**config.mk**
```make
export PLATFORM = asap7
export DESIGN_NAME = cfglut_loader
export DESIGN_NICKNAME = d
export VERILOG_FILES = /design/src/rtl/cfglut_pkg.sv /design/src/rtl/cfglut_shreg.sv /design/src/rtl/cfglut_loader.sv
export SDC_FILE = /design/constraint.sdc
export NUM_CORES = 1
export LEC_CHECK = 0
export ABC_AREA = 1
export BUFFER_PORTS_ARGS = -buffer_cell BUFx2_ASAP7_75t_R
export CAP_MARGIN = 0
export CORE_MARGIN = 2
export CORE_UTILIZATION = 28
export CORNER = TC
export DETAILED_ROUTE_END_ITERATION = 10
export PLACE_DENSITY = 0.45
export SYNTH_ARGS = -nofsm -noshare
export SYNTH_HDL_FRONTEND = slang
export SYNTH_SLANG_ARGS = --single-unit
```
**constraint.sdc**
```tcl
# times in ps, capacitances in fF
create_clock -name clk -period 490 [get_ports clk]
set_input_delay 49 -clock clk [delete_from_list [all_inputs] [get_ports clk]]
set_output_delay 49 -clock clk [all_outputs]
set_load 3 [all_outputs]
```
**src/rtl/cfglut_pkg.sv**
```systemverilog
// Shared constants and state encoding for the CFGLUT5 chain loader.
package cfglut_pkg;

    localparam int unsigned LUT_BITS    = 32;
    localparam int unsigned NUM_LUT_MAX = 8;

    typedef enum logic [1:0] {
        IDLE  = 2'd0,
        SHIFT = 2'd1,
        DONE  = 2'd2
    } state_t;

endpackage

```
**src/rtl/cfglut_shreg.sv**
```systemverilog
// W-bit shift register with parallel load, serial input and a terminal-count flag.
module cfglut_shreg #(
    parameter int unsigned W = 32
) (
    input  logic         clk,
    input  logic         rst_n,
    input  logic         load,
    input  logic [W-1:0] load_data,
    input  logic         shift,
    input  logic         sin,
    output logic [W-1:0] q,
    output logic         last_c
);

    localparam int unsigned CNT_W = $clog2(W);

    logic [CNT_W-1:0] cnt;

    // Load wins over shift; the FSM never asserts both together.
    always_ff @(posedge clk or negedge rst_n) begin
        if (!rst_n) begin
            q   <= '0;
            cnt <= '0;
        end else if (load) begin
            q   <= load_data;
            cnt <= '0;
        end else if (shift) begin
            q   <= {q[W-2:0], sin};
            cnt <= cnt + CNT_W'(1);
        end
    end

    assign last_c = (cnt == CNT_W'(W - 1));

endmodule

```
**src/rtl/cfglut_loader.sv**
```systemverilog
// Serial writer for a chain of CFGLUT5-style LUTs; captures displaced contents as readback.
module cfglut_loader
    import cfglut_pkg::*;
#(
    parameter int unsigned NUM_LUT = 1
) (
    input  logic                        clk,
    input  logic                        rst_n,
    input  logic                        ld_valid,
    output logic                        ld_ready,
    input  logic                        ld_restore,
    input  logic [NUM_LUT*LUT_BITS-1:0] ld_data,
    output logic                        busy,
    output logic                        cfg_ce,
    output logic                        cfg_cdi,
    input  logic                        cfg_cdo,
    output logic                        rb_valid,
    output logic [NUM_LUT*LUT_BITS-1:0] rb_data
);

    localparam int unsigned W = NUM_LUT * LUT_BITS;

    state_t         state;
    state_t         state_next;
    logic           restore;
    logic           accept;
    logic           shift;
    logic           last_c;
    logic [W-1:0]   shreg_q;
    logic [W-1:0]   load_data;

    // Restore starts from zero so the register fills purely with CDO bits.
    assign load_data = ld_restore ? '0 : ld_data;

    cfglut_shreg #(
        .W (W)
    ) u_shreg (
        .clk       (clk),
        .rst_n     (rst_n),
        .load      (accept),
        .load_data (load_data),
        .shift     (shift),
        .sin       (cfg_cdo),
        .q         (shreg_q),
        .last_c    (last_c)
    );

    always_ff @(posedge clk or negedge rst_n) begin
        if (!rst_n) begin
            state <= IDLE;
        end else begin
            state <= state_next;
        end
    end

    always_comb begin
        state_next = state;
        accept     = 1'b0;
        shift      = 1'b0;
        case (state)
            IDLE: begin
                if (ld_valid) begin
                    accept     = 1'b1;
                    state_next = SHIFT;
                end
            end
            SHIFT: begin
                shift = 1'b1;
                if (last_c) begin
                    state_next = DONE;
                end
            end
            DONE: begin
                state_next = IDLE;
            end
            default: begin
                state_next = IDLE;
            end
        endcase
    end

    // Final shift edge completes the old image; capture it including the last CDO bit.
    always_ff @(posedge clk or negedge rst_n) begin
        if (!rst_n) begin
            restore <= 1'b0;
            rb_data <= '0;
        end else begin
            if (accept) begin
                restore <= ld_restore;
            end
            if (shift && last_c) begin
                rb_data <= {shreg_q[W-2:0], cfg_cdo};
            end
        end
    end

    assign ld_ready = (state == IDLE);
    assign busy     = (state == SHIFT);
    assign cfg_ce   = (state == SHIFT);
    assign rb_valid = (state == DONE);
    assign cfg_cdi  = (state == SHIFT) && (restore ? cfg_cdo : shreg_q[W-1]);

endmodule

```
**asap7_excerpts/config.mk**
```make
# Some lines of asap7/config.mk
# A value set with ?= is a default, which the design's own settings replace.
export DONT_USE_CELLS          = *x1p*_ASAP7* *xp*_ASAP7*
export DONT_USE_CELLS          += SDF* ICG*
export PLACE_DENSITY ?= 0.60
export MIN_ROUTING_LAYER       ?= M2
export MIN_CLK_ROUTING_LAYER   ?= M4
export MAX_ROUTING_LAYER       ?= M7
```
**asap7_excerpts/tech.lef**
```lef
# Some lines of asap7/lef/asap7_tech_1x_201209.lef
LAYER M2
  TYPE ROUTING ;
  DIRECTION HORIZONTAL ;
  WIDTH 0.018 ;
  PITCH 0.045 0.036 ;
END M2
LAYER M3
  TYPE ROUTING ;
  DIRECTION VERTICAL ;
  PITCH 0.036 ;
  WIDTH 0.018 ;
END M3
LAYER M4
  TYPE ROUTING ;
  DIRECTION HORIZONTAL ;
  PITCH 0.048 ;
  WIDTH 0.024 ;
END M4
LAYER M5
  TYPE ROUTING ;
  DIRECTION VERTICAL ;
  PITCH 0.048 ;
  WIDTH 0.024 ;
END M5
LAYER M6
  TYPE ROUTING ;
  DIRECTION HORIZONTAL ;
  PITCH 0.064 ;
  WIDTH 0.032 ;
END M6
LAYER M7
  TYPE ROUTING ;
  DIRECTION VERTICAL ;
  PITCH 0.064 ;
  WIDTH 0.032 ;
  TYPE ROUTING ;
  DIRECTION VERTICAL ;
END M7
# Some lines of asap7/lef/asap7sc7p5t_28_R_1x_220121a.lef
SITE asap7sc7p5t
  CLASS CORE ;
  SIZE 0.054 BY 0.270 ;
END asap7sc7p5t
```
**asap7_excerpts/setRC.tcl**
```tcl
# Some lines of asap7/setRC.tcl
# Resistance in kohm and capacitance in fF, per um of wire. Final timing uses extracted values instead.
set_layer_rc -layer M2 -resistance 4.62311E-02 -capacitance 1.84542E-01
set_layer_rc -layer M3 -resistance 3.63251E-02 -capacitance 1.53955E-01
set_layer_rc -layer M4 -resistance 2.03083E-02 -capacitance 1.89434E-01
set_layer_rc -layer M5 -resistance 1.93005E-02 -capacitance 1.71593E-01
set_layer_rc -layer M6 -resistance 1.18619E-02 -capacitance 1.76146E-01
set_layer_rc -layer M7 -resistance 1.25311E-02 -capacitance 1.47030E-01
set_wire_rc -signal -resistance 3.23151E-02 -capacitance 1.73323E-01
set_wire_rc -clock -resistance 5.13971E-02 -capacitance 1.44549E-01
```
**asap7_excerpts/cells.lib**
```liberty
/* Parts of the Liberty data used for synthesis and timing (excerpt, values as in the source).
   Cells: for some kinds of gate, the type with the most instances after synthesis (run 1). Some
   cells of the worst setup path after layout (run 1) are included. Delay tables are given for some
   arcs of that path, cut to the rows and columns near its slews and loads. All files have the units
   and conditions of the first. Other cells, attributes and tables are omitted. */
/* asap7/lib/NLDM/asap7sc7p5t_AO_RVT_TT_nldm_211120.lib.gz */
library (asap7sc7p5t_AO_RVT_TT_nldm_211120) {
  delay_model : table_lookup;
  capacitive_load_unit (1,ff);
  leakage_power_unit : "1pW";
  time_unit : "1ps";
  voltage_unit : "1V";
  input_threshold_pct_fall : 50;
  input_threshold_pct_rise : 50;
  nom_temperature : 25;
  nom_voltage : 0.7;
  output_threshold_pct_fall : 50;
  output_threshold_pct_rise : 50;
  slew_lower_threshold_pct_fall : 10;
  slew_lower_threshold_pct_rise : 10;
  slew_upper_threshold_pct_fall : 90;
  slew_upper_threshold_pct_rise : 90;
  operating_conditions (PVT_0P7V_25C) {
    process : 1;
    temperature : 25;
    voltage : 0.7;
  }
  cell (AOI22x1_ASAP7_75t_R) {
    area : 0.1458;
    leakage_power () {
      value : 176.342;
    }
    pin (Y) {
      direction : output;
      function : "(!A1 * !B1) + (!A1 * !B2) + (!A2 * !B1) + (!A2 * !B2)";
    }
    pin (A1) {
      direction : input;
      capacitance : 1.07125;
    }
    pin (A2) {
      direction : input;
      capacitance : 1.20547;
    }
    pin (B1) {
      direction : input;
      capacitance : 0.977455;
    }
    pin (B2) {
      direction : input;
      capacitance : 1.12135;
    }
  }
}
/* asap7/lib/NLDM/asap7sc7p5t_INVBUF_RVT_TT_nldm_220122.lib.gz */
library (asap7sc7p5t_INVBUF_RVT_TT_nldm_211120) {
  lu_table_template (delay_template_7x7_x1) {
    variable_1 : input_net_transition;
    variable_2 : total_output_net_capacitance;
  }
  cell (BUFx2_ASAP7_75t_R) {
    area : 0.0729;
    pin (Y) {
      direction : output;
      function : "A";
      timing () {
        related_pin : "A";
        timing_sense : positive_unate;
        timing_type : combinational;
        cell_rise (delay_template_7x7_x1) {
          index_1 ("80, 160");
          index_2 ("2.88, 5.76, 11.52");
          values ( \
            "38.488, 44.615, 56.2311", \
            "48.4698, 54.6971, 66.3408" \
          );
        }
      }
    }
    pin (A) {
      direction : input;
      capacitance : 0.534279;
    }
  }
  cell (BUFx3_ASAP7_75t_R) {
    area : 0.08748;
    pin (Y) {
      direction : output;
      function : "A";
      timing () {
        related_pin : "A";
        timing_sense : positive_unate;
        timing_type : combinational;
        cell_rise (delay_template_7x7_x1) {
          index_1 ("80, 160, 320");
          index_2 ("23.04, 46.08");
          values ( \
            "62.842, 93.3083", \
            "72.6131, 103.187", \
            "85.4655, 115.86" \
          );
        }
      }
    }
    pin (A) {
      direction : input;
      capacitance : 0.62959;
    }
  }
  cell (INVx1_ASAP7_75t_R) {
    area : 0.04374;
    leakage_power () {
      value : 51.1588;
    }
    pin (Y) {
      direction : output;
      function : "!A";
    }
    pin (A) {
      direction : input;
      capacitance : 0.619928;
    }
  }
}
/* asap7/lib/NLDM/asap7sc7p5t_SEQ_RVT_TT_nldm_220123.lib */
library (asap7sc7p5t_SEQ_RVT_TT_nldm_220123) {
  lu_table_template (delay_template_7x7) {
    variable_1 : input_net_transition;
    variable_2 : total_output_net_capacitance;
  }
  cell (DFFASRHQNx1_ASAP7_75t_R) {
    area : 0.37908;
    leakage_power () {
      value : 288.555;
    }
    pin (QN) {
      direction : output;
      function : "IQN";
      timing () {
        related_pin : "CLK";
        timing_sense : non_unate;
        timing_type : rising_edge;
        cell_fall (delay_template_7x7) {
          index_1 ("20, 40");
          index_2 ("2.88, 5.76, 11.52");
          values ( \
            "72.3062, 85.7377, 107.359", \
            "77.9739, 91.4094, 113.046" \
          );
        }
      }
    }
    pin (CLK) {
      direction : input;
      capacitance : 0.462899;
    }
    pin (D) {
      direction : input;
      capacitance : 0.561679;
    }
    pin (RESETN) {
      direction : input;
      capacitance : 0.73979;
    }
    pin (SETN) {
      direction : input;
      capacitance : 1.07945;
    }
    ff (IQN,IQNN) {
      clear : "!SETN";
      clocked_on : "CLK";
      next_state : "!D";
      preset : "!RESETN";
    }
  }
}
/* asap7/lib/NLDM/asap7sc7p5t_SIMPLE_RVT_TT_nldm_211120.lib.gz */
library (asap7sc7p5t_SIMPLE_RVT_TT_nldm_211120) {
  lu_table_template (delay_template_7x7_x1) {
    variable_1 : input_net_transition;
    variable_2 : total_output_net_capacitance;
  }
  cell (NAND2x1_ASAP7_75t_R) {
    area : 0.08748;
    leakage_power () {
      value : 91.2355;
    }
    pin (Y) {
      direction : output;
      function : "(!A) + (!B)";
    }
    pin (A) {
      direction : input;
      capacitance : 0.990183;
    }
    pin (B) {
      direction : input;
      capacitance : 0.990331;
    }
  }
  cell (NOR2x2_ASAP7_75t_R) {
    area : 0.1458;
    pin (Y) {
      direction : output;
      function : "(!A * !B)";
      timing () {
        related_pin : "A";
        timing_sense : negative_unate;
        timing_type : combinational;
        cell_rise (delay_template_7x7_x1) {
          index_1 ("40, 80");
          index_2 ("23.04, 46.08");
          values ( \
            "61.5099, 106.616", \
            "72.3096, 117.356" \
          );
        }
      }
    }
    pin (A) {
      direction : input;
      capacitance : 1.93079;
    }
    pin (B) {
      direction : input;
      capacitance : 2.05083;
    }
  }
  cell (NOR3x1_ASAP7_75t_R) {
    area : 0.16038;
    leakage_power () {
      value : 93.686;
    }
    pin (Y) {
      direction : output;
      function : "(!A * !B * !C)";
    }
    pin (A) {
      direction : input;
      capacitance : 1.31584;
    }
    pin (B) {
      direction : input;
      capacitance : 1.27821;
    }
    pin (C) {
      direction : input;
      capacitance : 1.2352;
    }
  }
}
```
## Use of the excerpt's cells after synthesis (run 1)

Cells by type:

| cell type | number | area of all instances (µm²) |
|---|---|---|
| DFFASRHQNx1 | 72 | 27.294 |
| INVx1 | 50 | 2.187 |
| NAND2x1 | 35 | 3.062 |
| AOI22x1 | 31 | 4.520 |
| NOR3x1 | 27 | 4.330 |
| NOR2x2 | 24 | 3.499 |
| BUFx2 | 12 | 0.875 |
| BUFx3 | 7 | 0.612 |
| types not in the excerpt (18) | 133 | 15.484 |
| total | 391 | 61.863 |

## Slew, load and delay along the final worst setup path (run 1)

Extracted parasitics: loads include the wires, and delays are computed at the effective capacitance, not at the whole load.

| start of the path | value |
|---|---|
| kind | reg2out |
| launch clock arrival | 61.9 ps |

Arcs:

| cell type | arc | edge in and out | input wire delay (ps) | input slew (ps) | fanout | load capacitance (fF) | arc delay (ps) |
|---|---|---|---|---|---|---|---|
| DFFASRHQNx1 | CLK->QN | rise->fall | 0.0 | 20.9 | 4 | 4.13 | 78.3 |
| NOR2x2 | A->Y | fall->rise | 0.3 | 48.0 | 20 | 23.58 | 62.5 |
| BUFx3 | A->Y | rise->rise | 1.1 | 114.8 | 29 | 38.04 | 81.1 |
| BUFx2 | A->Y | rise->rise | 10.6 | 130.3 | 1 | 3.30 | 45.6 |

| at the end point | value |
|---|---|
| data arrival time | 341.6 ps |
| data required time | 441.0 ps |
| setup slack | 99.4 ps |

==> results of run 1 <==
Yosys cell counts:
library cell,instances,area share (%)
NOR3x1,27,7.0
OA211x2,1,0.19
BUFx2,12,1.4
TIEHIx1,1,0.071
AO21x1,3,0.42
NAND3x2,1,0.47
BUFx6f,2,0.47
OA21x2,1,0.16
NOR2x2,24,5.7
AOI21x1,29,5.5
NOR2x1,10,1.4
NAND2x1,35,4.9
NAND3x1,27,7.0
DFFASRHQNx1,72,44
INVx1,50,3.5
AOI22x1,31,7.3
NAND2x2,2,0.47
OAI21x1,19,3.6
OR3x1,1,0.14
INVx2,2,0.19
BUFx3,7,0.99
BUFx12f,2,0.85
AND2x2,9,1.3
INVx3,21,2.5
BUFx5,1,0.19
BUFx4f,1,0.19
critical path: stages, from the launching register on:
cell         delay [ps]
DFFASRHQNx1          78
NOR2x2               62
BUFx3                81
BUFx2                46
per-stage QoR:
stage | hold WS, ps | utilization, %
2_1_floorplan | 27.8 | -
3_3_place_gp | 55.9 | 33.1
3_5_place_dp | 56.5 | 33.1
4_1_cts | 5.37 | 34.0
5_1_grt | 2.33 | 34.0
6_report | 4.12 | 34.0
final cells by class:
| class | count | area [sq um] |
|---|---|---|
| Tie cell | 72 | 3.15 |
| Clock inverter | 1 | 0.0729 |
| Sequential cell | 72 | 27.3 |
| Inverter | 73 | 3.85 |
| Timing Repair Buffer | 79 | 5.85 |
| Fill cell | 1067 | 142 |
| Clock buffer | 15 | 1.82 |
| Multi-Input combinational cell | 220 | 28.2 |
| Tap cell | 108 | 3.15 |
report_power, final:
part	internal, mW	total, mW	switching, mW
clock	0.0683	0.130	0.0619
sequential	0.258	0.300	0.0426
combinational	0.142	0.423	0.281
total	0.468	0.854	0.386
path summary, 6_finish.rpt:
check,startpoint,end
max,state[0]$_DFFE_PN0P_,busy
min reg2reg,u_shreg.q[8]$_DFFE_PN0P_,rb_data[9]$_DFFE_PN0P_
min in group clk,ld_data[18],u_shreg.q[18]$_DFFE_PN0P_
max in group asynchronous,rst_n,u_shreg.q[14]$_DFFE_PN0P_
max reg2reg,state[1]$_DFFE_PN0P_,rb_data[29]$_DFFE_PN0P_
min,rst_n,u_shreg.q[7]$_DFFE_PN0P_
metal layers:
| layer | GRT usage [%] | routed length [um] |
|---|---|---|
| M7 | 0 | 0 |
| M6 | 0 | 0 |
| M5 | 2.13 | 65 |
| M4 | 1.84 | 101 |
| M3 | 9.66 | 680 |
| M2 | 10.3 | 552 |
kinds of logic (layout without fill, tap and decap cells):
kind of cell | after synthesis | after routing
AND/OR/NAND/NOR | 136 | 136
other | 1 | 72
AO/OA/AOI/OAI | 84 | 84
flip-flops | 72 | 72
buffers and inverters | 98 | 168
sequential cells by signal, summed over array words and instances (netlist names):
register / flops
restore: 1
state: 2
rb_data: 32
u_shreg.cnt: 5
u_shreg.q: 32
placed cells by master (no fill, tap or decap), types with 3 or more instances in the layout:
cell type    Yosys  final
AND2x2           9      9
DFFASRHQNx1     72     72
NAND3x1         27     27
NOR3x1          27     27
INVx1           50     49
BUFx3            7      6
BUFx2           12     75
OAI21x1         19     19
INVx3           21     22
NOR2x1          10     10
NAND2x1         35     35
INVx2            2      3
BUFx4            0      9
AOI21x1         29     29
TIEHIx1          1     72
NOR2x2          24     24
AOI22x1         31     31
==> out/metrics.cfg, run 1 <==
[status]
status=complete, no violations

[die]
core_area_sq_um=216
chipWidth_um=18.9
dieArea_sq_um=356
rows=54
initial_core_util_pct=28.7
die_h_um=18.9
ios=74

[timing]
rsz0062_at_grt=false
skew_ps=4.52
period_minus_slack_ps=391
slew_headroom_pct=24.1
layout_setup_ws_ps=99.4
setup_viol=0
finalHoldViolCount=0
fin_tns_setup_ps=0
slew_viol_final=0
finalCritPeriodShare_pct=79.7
worst_pin_slew_ps=243
fmax_ghz=2.56

[global_route]
grt_overflow=0
grt_usage_pct=4.89
grt_pass1_vias=3756
grt_max_degree=44
grt_pass1_wl_mm=2.18

[logic_synthesis]
ys_ff_latch=72
synth_area_sq_um=61.9
syn_inst=391
synth_fa_ha_area_share_pct=0
synth_compound_area_share_pct=17.1
syn_area_per_cell_sq_um=0.158
synth_seq_area_share_pct=44.1
synth_xor_area_share_pct=0
synth_comb_area_leader=simple AND/OR/NAND/NOR gates
synth.distinct_cells=26
synth-simple-area-share_pct=28.4
ys_warn_count=1

[cells_and_area]
nNetsFinal=564
drive_gt1_share_pct=29.7
final_cells=640
final_area_sq_um=73.4
n_antenna_cell=0
synthToLayoutAreaGrowth_pct=18.6

[cts]
holdBufCountCts=0
cts_tree=done
cts.sinks=72
cts_resized=0
cts-root-buf=BUFx4
h-tree-depth=3
clkLatencyLatePin_ps=65
clockBufferDepth=2
path_clk_slew_ps=23
cts_buffers=9
cts_setup_buffers=0

[worst_hold_path]
hp-class=primary input to async pin

[worst_setup_path]
arrival_ps=342
cp_data_required_time_ps=441
r2r_cells=5
cp-start-kind=flop
critical_path_peak_fanout=29
critical_path_class=flop to output pin
endpoint_kind=output pin
r2r_setup_slack_ps=162

[detailed_routing]
drt_pass1_iterations=2
wl_mm=1.40
drtIter0Drc=29
vias_per_cell=6.02
drtAntennaViolNets=0
drc=0
wl_per_cell_um=2.19
via_count=3855

[power]
peakVddDrop_uv=2280
finalPower_mw=0.854
leakagePower_nw=47.6
cellPowerDensity_mw_per_mm2=11600

[flow_run]
drv_cap=0

[placement]
dpl-instance-area_sq_um=71.5
dp_hpwl_um=983
dp_slack_ps=155
finalWeightedCongestion=0.516
post-place-cells=624
io_buffers=73

(Power assumes the default switching activity.)
==> run 2: changes to the inputs <==
PLACE_DENSITY = 0.47   (was 0.45)
clock period = 340 ps   (was 490 ps; I/O delays follow)
==> out/metrics.cfg, run 2 (synthesized netlist as in run 1, its figures left out) <==
[cells_and_area]
reg_top3=rb_data (32), u_shreg.q (32), u_shreg.cnt (5)  ; unchanged
fillCellCount=1115  ; was 1067
nNetsFinal=604  ; was 564
multiInputGateArea_sq_um=28.2  ; unchanged
n_antenna_cell=0  ; unchanged
regArea_sq_um=27.3  ; unchanged
mostFrequentLayoutCells=BUFx2 (105), DFFASRHQNx1 (72), TIEHIx1 (72)  ; was BUFx2 (75), DFFASRHQNx1 (72), TIEHIx1 (72)
fin_util_pct=35.7  ; was 34.0%
mostFrequentLayoutCell=BUFx2  ; unchanged
synthToLayoutAreaGrowth_pct=24.4  ; was 18.6%
drive_gt1_share_pct=34.6  ; was 29.7%

[power]
swShare_pct=44.6  ; was 45.2%
power.switching_mw=0.557  ; was 0.386 mW
peakVddDrop_uv=3150  ; was 2280 uV
finalPower_mw=1.25  ; was 0.854 mW
seqPwrFrac_pct=34.6  ; was 35.2%
p_int_mw=0.692  ; was 0.468 mW
combPwrFrac_pct=50.5  ; was 49.6%
clkPwrFrac_pct=14.8  ; was 15.2%
leakagePower_nw=52.9  ; was 47.6 nW
cellPowerDensity_mw_per_mm2=16200  ; was 11600 mW/mm^2

[die]
rows=54  ; unchanged
core_area_sq_um=216  ; unchanged
dieArea_sq_um=356  ; unchanged
die_h_um=18.9  ; unchanged
ios=74  ; unchanged
initial_core_util_pct=28.7  ; unchanged
chipWidth_um=18.9  ; unchanged

[global_route]
grt_pass1_wl_mm=2.17  ; was 2.18 mm
busiest_layer=M2  ; unchanged
grt_max_degree=44  ; unchanged
grt_pass1_vias=3808  ; was 3756
m3_usage_pct=8.62  ; was 9.66%
grt_usage_pct=4.83  ; was 4.89%
grt_overflow=0  ; unchanged
use_m2_pct=11.2  ; was 10.3%
grt_use_m4_pct=1.63  ; was 1.84%

[placement]
dp_hpwl_mm=1.00  ; was 983 um
finalWeightedCongestion=0.521  ; was 0.516
io_buffers=73  ; unchanged

[cts]
cts.sinks=72  ; unchanged
cts-root-buf=BUFx4  ; unchanged
cts_tree=done  ; unchanged
cts_buffers=9  ; unchanged
h-tree-depth=3  ; unchanged
path_clk_slew_ps=24  ; was 23 ps
clockBufferDepth=2  ; unchanged
clkLatencyLatePin_ps=64  ; was 65 ps

[worst_setup_path]
arrival_ps=303  ; was 342 ps
critical_path_peak_fanout=27  ; was 29
cp_data_required_time_ps=306  ; was 441 ps
cp-start-kind=flop  ; unchanged
critical_path_class=flop to output pin  ; unchanged
endpoint_kind=output pin  ; unchanged
r2r_start=u_shreg.cnt[3]$_DFFE_PN0P_  ; was state[1]$_DFFE_PN0P_
crit_start=state[1]$_DFFE_PN0P_  ; was state[0]$_DFFE_PN0P_

[detailed_routing]
drtAntennaViolNets=0  ; unchanged
drtIter0Drc=83  ; was 29
vias_per_cell=5.93  ; was 6.02
via_count=4034  ; was 3855
wl_per_cell_um=2.05  ; was 2.19 um
drc=0  ; unchanged
drt_pass1_iterations=4  ; was 2
wl_mm=1.39  ; was 1.40 mm

[timing]
holdWs_ps=3.66  ; was 4.12 ps
setup_viol=0  ; unchanged
skew_ps=4.19  ; was 4.52 ps
slew_viol_final=0  ; unchanged
rsz0062_at_grt=false  ; unchanged
period_minus_slack_ps=337
fin_tns_setup_ps=0  ; unchanged
finalCritPeriodShare_pct=99.0
fmax_ghz=2.97
slew_headroom_pct=52.3  ; was 24.1%
finalHoldViolCount=0  ; unchanged
worst_pin_slew_ps=153  ; was 243 ps

[flow_run]
drv_cap=0  ; unchanged

[worst_hold_path]
hp-class=primary input to async pin  ; unchanged

[status]
status=complete, no violations  ; unchanged

-- run 2: cell types whose count changed in the layout (fill, tap and decap cells not counted) --
cell / delta
BUFx4f: +1
BUFx3: +1
BUFx6f: +7
BUFx10: +1
BUFx2: +30
-- run 2: cell type report --
cell class	instances	area share, %
multi-input combinational	220	36.6
sequential	72	35.5
timing repair buffer	119	12.3
inverter	73	5.00
tap	108	4.09
tie	72	4.09
clock buffer	15	2.37
clock inverter	1	0.0947
-- run 2: power groups by stage --
stage	clock, mW	sequential [mW]	combinational [mW]
CTS	0.191	0.434	0.640
floorplan	0	0.436	0.512
global route	0.199	0.439	0.672
finish	0.185	0.433	0.632
global placement	0	0.441	0.626
detailed placement	0	0.442	0.631
-- run 2: path summary, 6_finish.rpt --
check / endpoint / slack, ps / cells past startpoint
setup / recovery: cfg_cdi / 3 / 5
min in group clk: u_shreg.q[26]$_DFFE_PN0P_ / 5 / 4
hold reg to reg: rb_data[9]$_DFFE_PN0P_ / 54 / 1
setup reg to reg: rb_data[7]$_DFFE_PN0P_ / 70 / 6
hold / removal: rb_data[20]$_DFFE_PN0P_ / 4 / 2
max in group asynchronous: rb_data[7]$_DFFE_PN0P_ / 230 / 3
-- run 2: stage by stage --
stage	worst slack, ps	std cells	area, sq um
2_1_floorplan	106	462	65.0
3_3_place_gp	68.7	632	72.6
3_5_place_dp	67.4	632	72.6
4_1_cts	3.70	678	76.7
5_1_grt	1.49	680	77.0
6_report	3.25	680	77.0
-- run 2: critical path, stage by stage (launching register included) --
cell and delay (ps):
DFFASRHQNx1 67, INVx2 19, NOR2x2 18, BUFx10 33, OA211x2 57, BUFx2 25
-- run 2: layer usage --
metal / vias to the layer above / wire length [um]
M7: - / 0
M6: 0 / 0
M5: 0 / 78
M4: 54 / 85
M3: 155 / 644
M2: 2297 / 584
M1: 1528 / -
-- run 2: timing repair --
item / CTS / global route
cloned: 0 / 0
hold buffers: 30 / 0
pin swaps: 0 / 1
endpoints found under the hold margin: 57 / 0
setup buffers: 0 / 2
gates resized for setup: 1 / 2
endpoints found under the setup margin: 2 / 3
==> run 3: changes to the inputs <==
CORE_ASPECT_RATIO = 0.7   (was default)
==> out/metrics.cfg, run 3 (synthesized netlist as in run 1, its figures left out) <==
[global_route]
grt_max_degree=41  ; was 44
grt_pass1_wl_mm=2.13  ; was 2.17 mm
grt_pass1_vias=3813  ; was 3808
grt_overflow=0  ; unchanged
grt_usage_pct=4.77  ; was 4.83%

[cells_and_area]
mostFrequentLayoutCells=BUFx2 (103), DFFASRHQNx1 (72), TIEHIx1 (72)  ; was BUFx2 (105), DFFASRHQNx1 (72), TIEHIx1 (72)
final_area_sq_um=76.1  ; was 77.0 sq um
synthToLayoutAreaGrowth_pct=23.0  ; was 24.4%
nNetsFinal=601  ; was 604
final_cells=656  ; was 680
fin_util_pct=35.4  ; was 35.7%
n_antenna_cell=0  ; unchanged
drive_gt1_share_pct=33.9  ; was 34.6%
reg_top3=rb_data (32), u_shreg.q (32), u_shreg.cnt (5)  ; unchanged
mostFrequentLayoutCell=BUFx2  ; unchanged

[cts]
cts-root-buf=BUFx4  ; unchanged
clkLatencyLatePin_ps=63  ; was 64 ps
h-tree-depth=3  ; unchanged
cts.sinks=72  ; unchanged
cts_buffers=9  ; unchanged
cts_tree=done  ; unchanged
path_clk_slew_ps=21  ; was 24 ps
clockBufferDepth=2  ; unchanged

[status]
status=complete, no violations  ; unchanged

[timing]
period_minus_slack_ps=323  ; was 337 ps
slew_headroom_pct=47.0  ; was 52.3%
worst_pin_slew_ps=170  ; was 153 ps
slew_viol_final=0  ; unchanged
layout_setup_ws_ps=16.8  ; was 3.25 ps
finalHoldViolCount=0  ; unchanged
skew_ps=3.66  ; was 4.19 ps
finalCritPeriodShare_pct=95.1  ; was 99.0%
rsz0062_at_grt=false  ; unchanged
setup_viol=0  ; unchanged
holdWs_ps=1.80  ; was 3.66 ps
fmax_ghz=3.09  ; was 2.97 GHz
fin_tns_setup_ps=0  ; unchanged

[detailed_routing]
wl_m3_um=604  ; was 644 um
wl_per_cell_um=2.09  ; was 2.05 um
drtAntennaViolNets=0  ; unchanged
wl_mm=1.37  ; was 1.39 mm
drt_pass1_iterations=4  ; unchanged
m4_wirelength_um=104  ; was 85 um
drc=0  ; unchanged
via_count=4050  ; was 4034
drtIter0Drc=107  ; was 83
wl_m2_um=609  ; was 584 um
vias_per_cell=6.17  ; was 5.93

[placement]
dp_hpwl_mm=1.00  ; about the same
io_buffers=73  ; unchanged
dpl-instance-area_sq_um=72.2  ; was 72.6 sq um
dp_slack_ps=68.5  ; was 67.4 ps
finalWeightedCongestion=0.530  ; was 0.521
post-place-cells=613  ; was 632

[worst_setup_path]
critical_path_class=flop to output pin  ; unchanged
critical_path_peak_fanout=33  ; was 27
arrival_ps=289  ; was 303 ps
cp-start-kind=flop  ; unchanged
cp_data_required_time_ps=306  ; about the same
endpoint_kind=output pin  ; unchanged

[power]
combPwrFrac_pct=51.5  ; was 50.5%
peakVddDrop_uv=3290  ; was 3150 uV
clkPwrFrac_pct=13.4  ; was 14.8%
swShare_pct=45.0  ; was 44.6%
seqPwrFrac_pct=35.2  ; was 34.6%
cellPowerDensity_mw_per_mm2=16200  ; about the same
finalPower_mw=1.23  ; was 1.25 mW
leakagePower_nw=52.6  ; was 52.9 nW
p_int_mw=0.678  ; was 0.692 mW
power.switching_mw=0.554  ; was 0.557 mW

[die]
core_area_sq_um=215  ; was 216 sq um
rows=45  ; was 54
dieArea_sq_um=358  ; was 356 sq um
die_h_um=16.4  ; was 18.9 um
ios=74  ; unchanged
initial_core_util_pct=28.7  ; about the same
chipWidth_um=21.8  ; was 18.9 um

[flow_run]
drv_cap=0  ; unchanged

[worst_hold_path]
hp-class=primary input to flop  ; was primary input to async pin

-- run 3: path summary, 6_finish.rpt --
| path | startpoint | endpoint | slack, ps | depth (start not counted) |
|---|---|---|---|---|
| max | state[1]$_DFFE_PN0P_ | cfg_cdi | 17 | 5 |
| min | ld_data[15] | u_shreg.q[15]$_DFFE_PN0P_ | 2 | 3 |
| max reg2reg | u_shreg.cnt[3]$_DFFE_PN0P_ | rb_data[31]$_DFFE_PN0P_ | 64 | 5 |
| min reg2reg | u_shreg.q[20]$_DFFE_PN0P_ | rb_data[21]$_DFFE_PN0P_ | 54 | 1 |
| max in group asynchronous | rst_n | u_shreg.q[19]$_DFFE_PN0P_ | 218 | 3 |
| min in group asynchronous | rst_n | rb_data[4]$_DFFE_PN0P_ | 4 | 2 |
-- run 3: cell type report --
class                   instances  area [sq um]
clock buffers                  13          1.55
fillers                      1061           139
inverters                      73          3.85
multi-input cells             220          28.2
flip-flops and latches         72          27.3
well taps                      90          2.62
tie cells                      72          3.15
repair buffers                116          9.48
-- run 3: power groups by stage --
stage	clock, mW	sequential [mW]	combinational [mW]
2_1_floorplan	0	0.436	0.512
3_3_place_gp	0	0.441	0.631
3_5_place_dp	0	0.441	0.635
4_1_cts	0.169	0.434	0.643
5_1_grt	0.177	0.439	0.675
6_report	0.165	0.433	0.634
-- run 3: repair_timing --
action,in CTS,in global routing
endpoints found under the setup margin,0,1
resized for setup,0,3
hold buffers,29,0
setup buffers,0,1
hold endpoints to repair,43,0
-- run 3: metal layers --
metal	up-vias	share of wire [%]	GRT usage [%]
M7	-	0	0
M4	51	7.6	2.18
M1	1519	-	-
M6	0	0	0
M3	163	44	8.36
M2	2317	44	11.4
M5	0	3.9	1.48
-- run 3: critical path, stage by stage, from the launching register on --
cell and delay, ps:
DFFASRHQNx1 68, INVx2 19, NOR2x2 21, BUFx12f 34, OA211x2 49, BUFx2 25
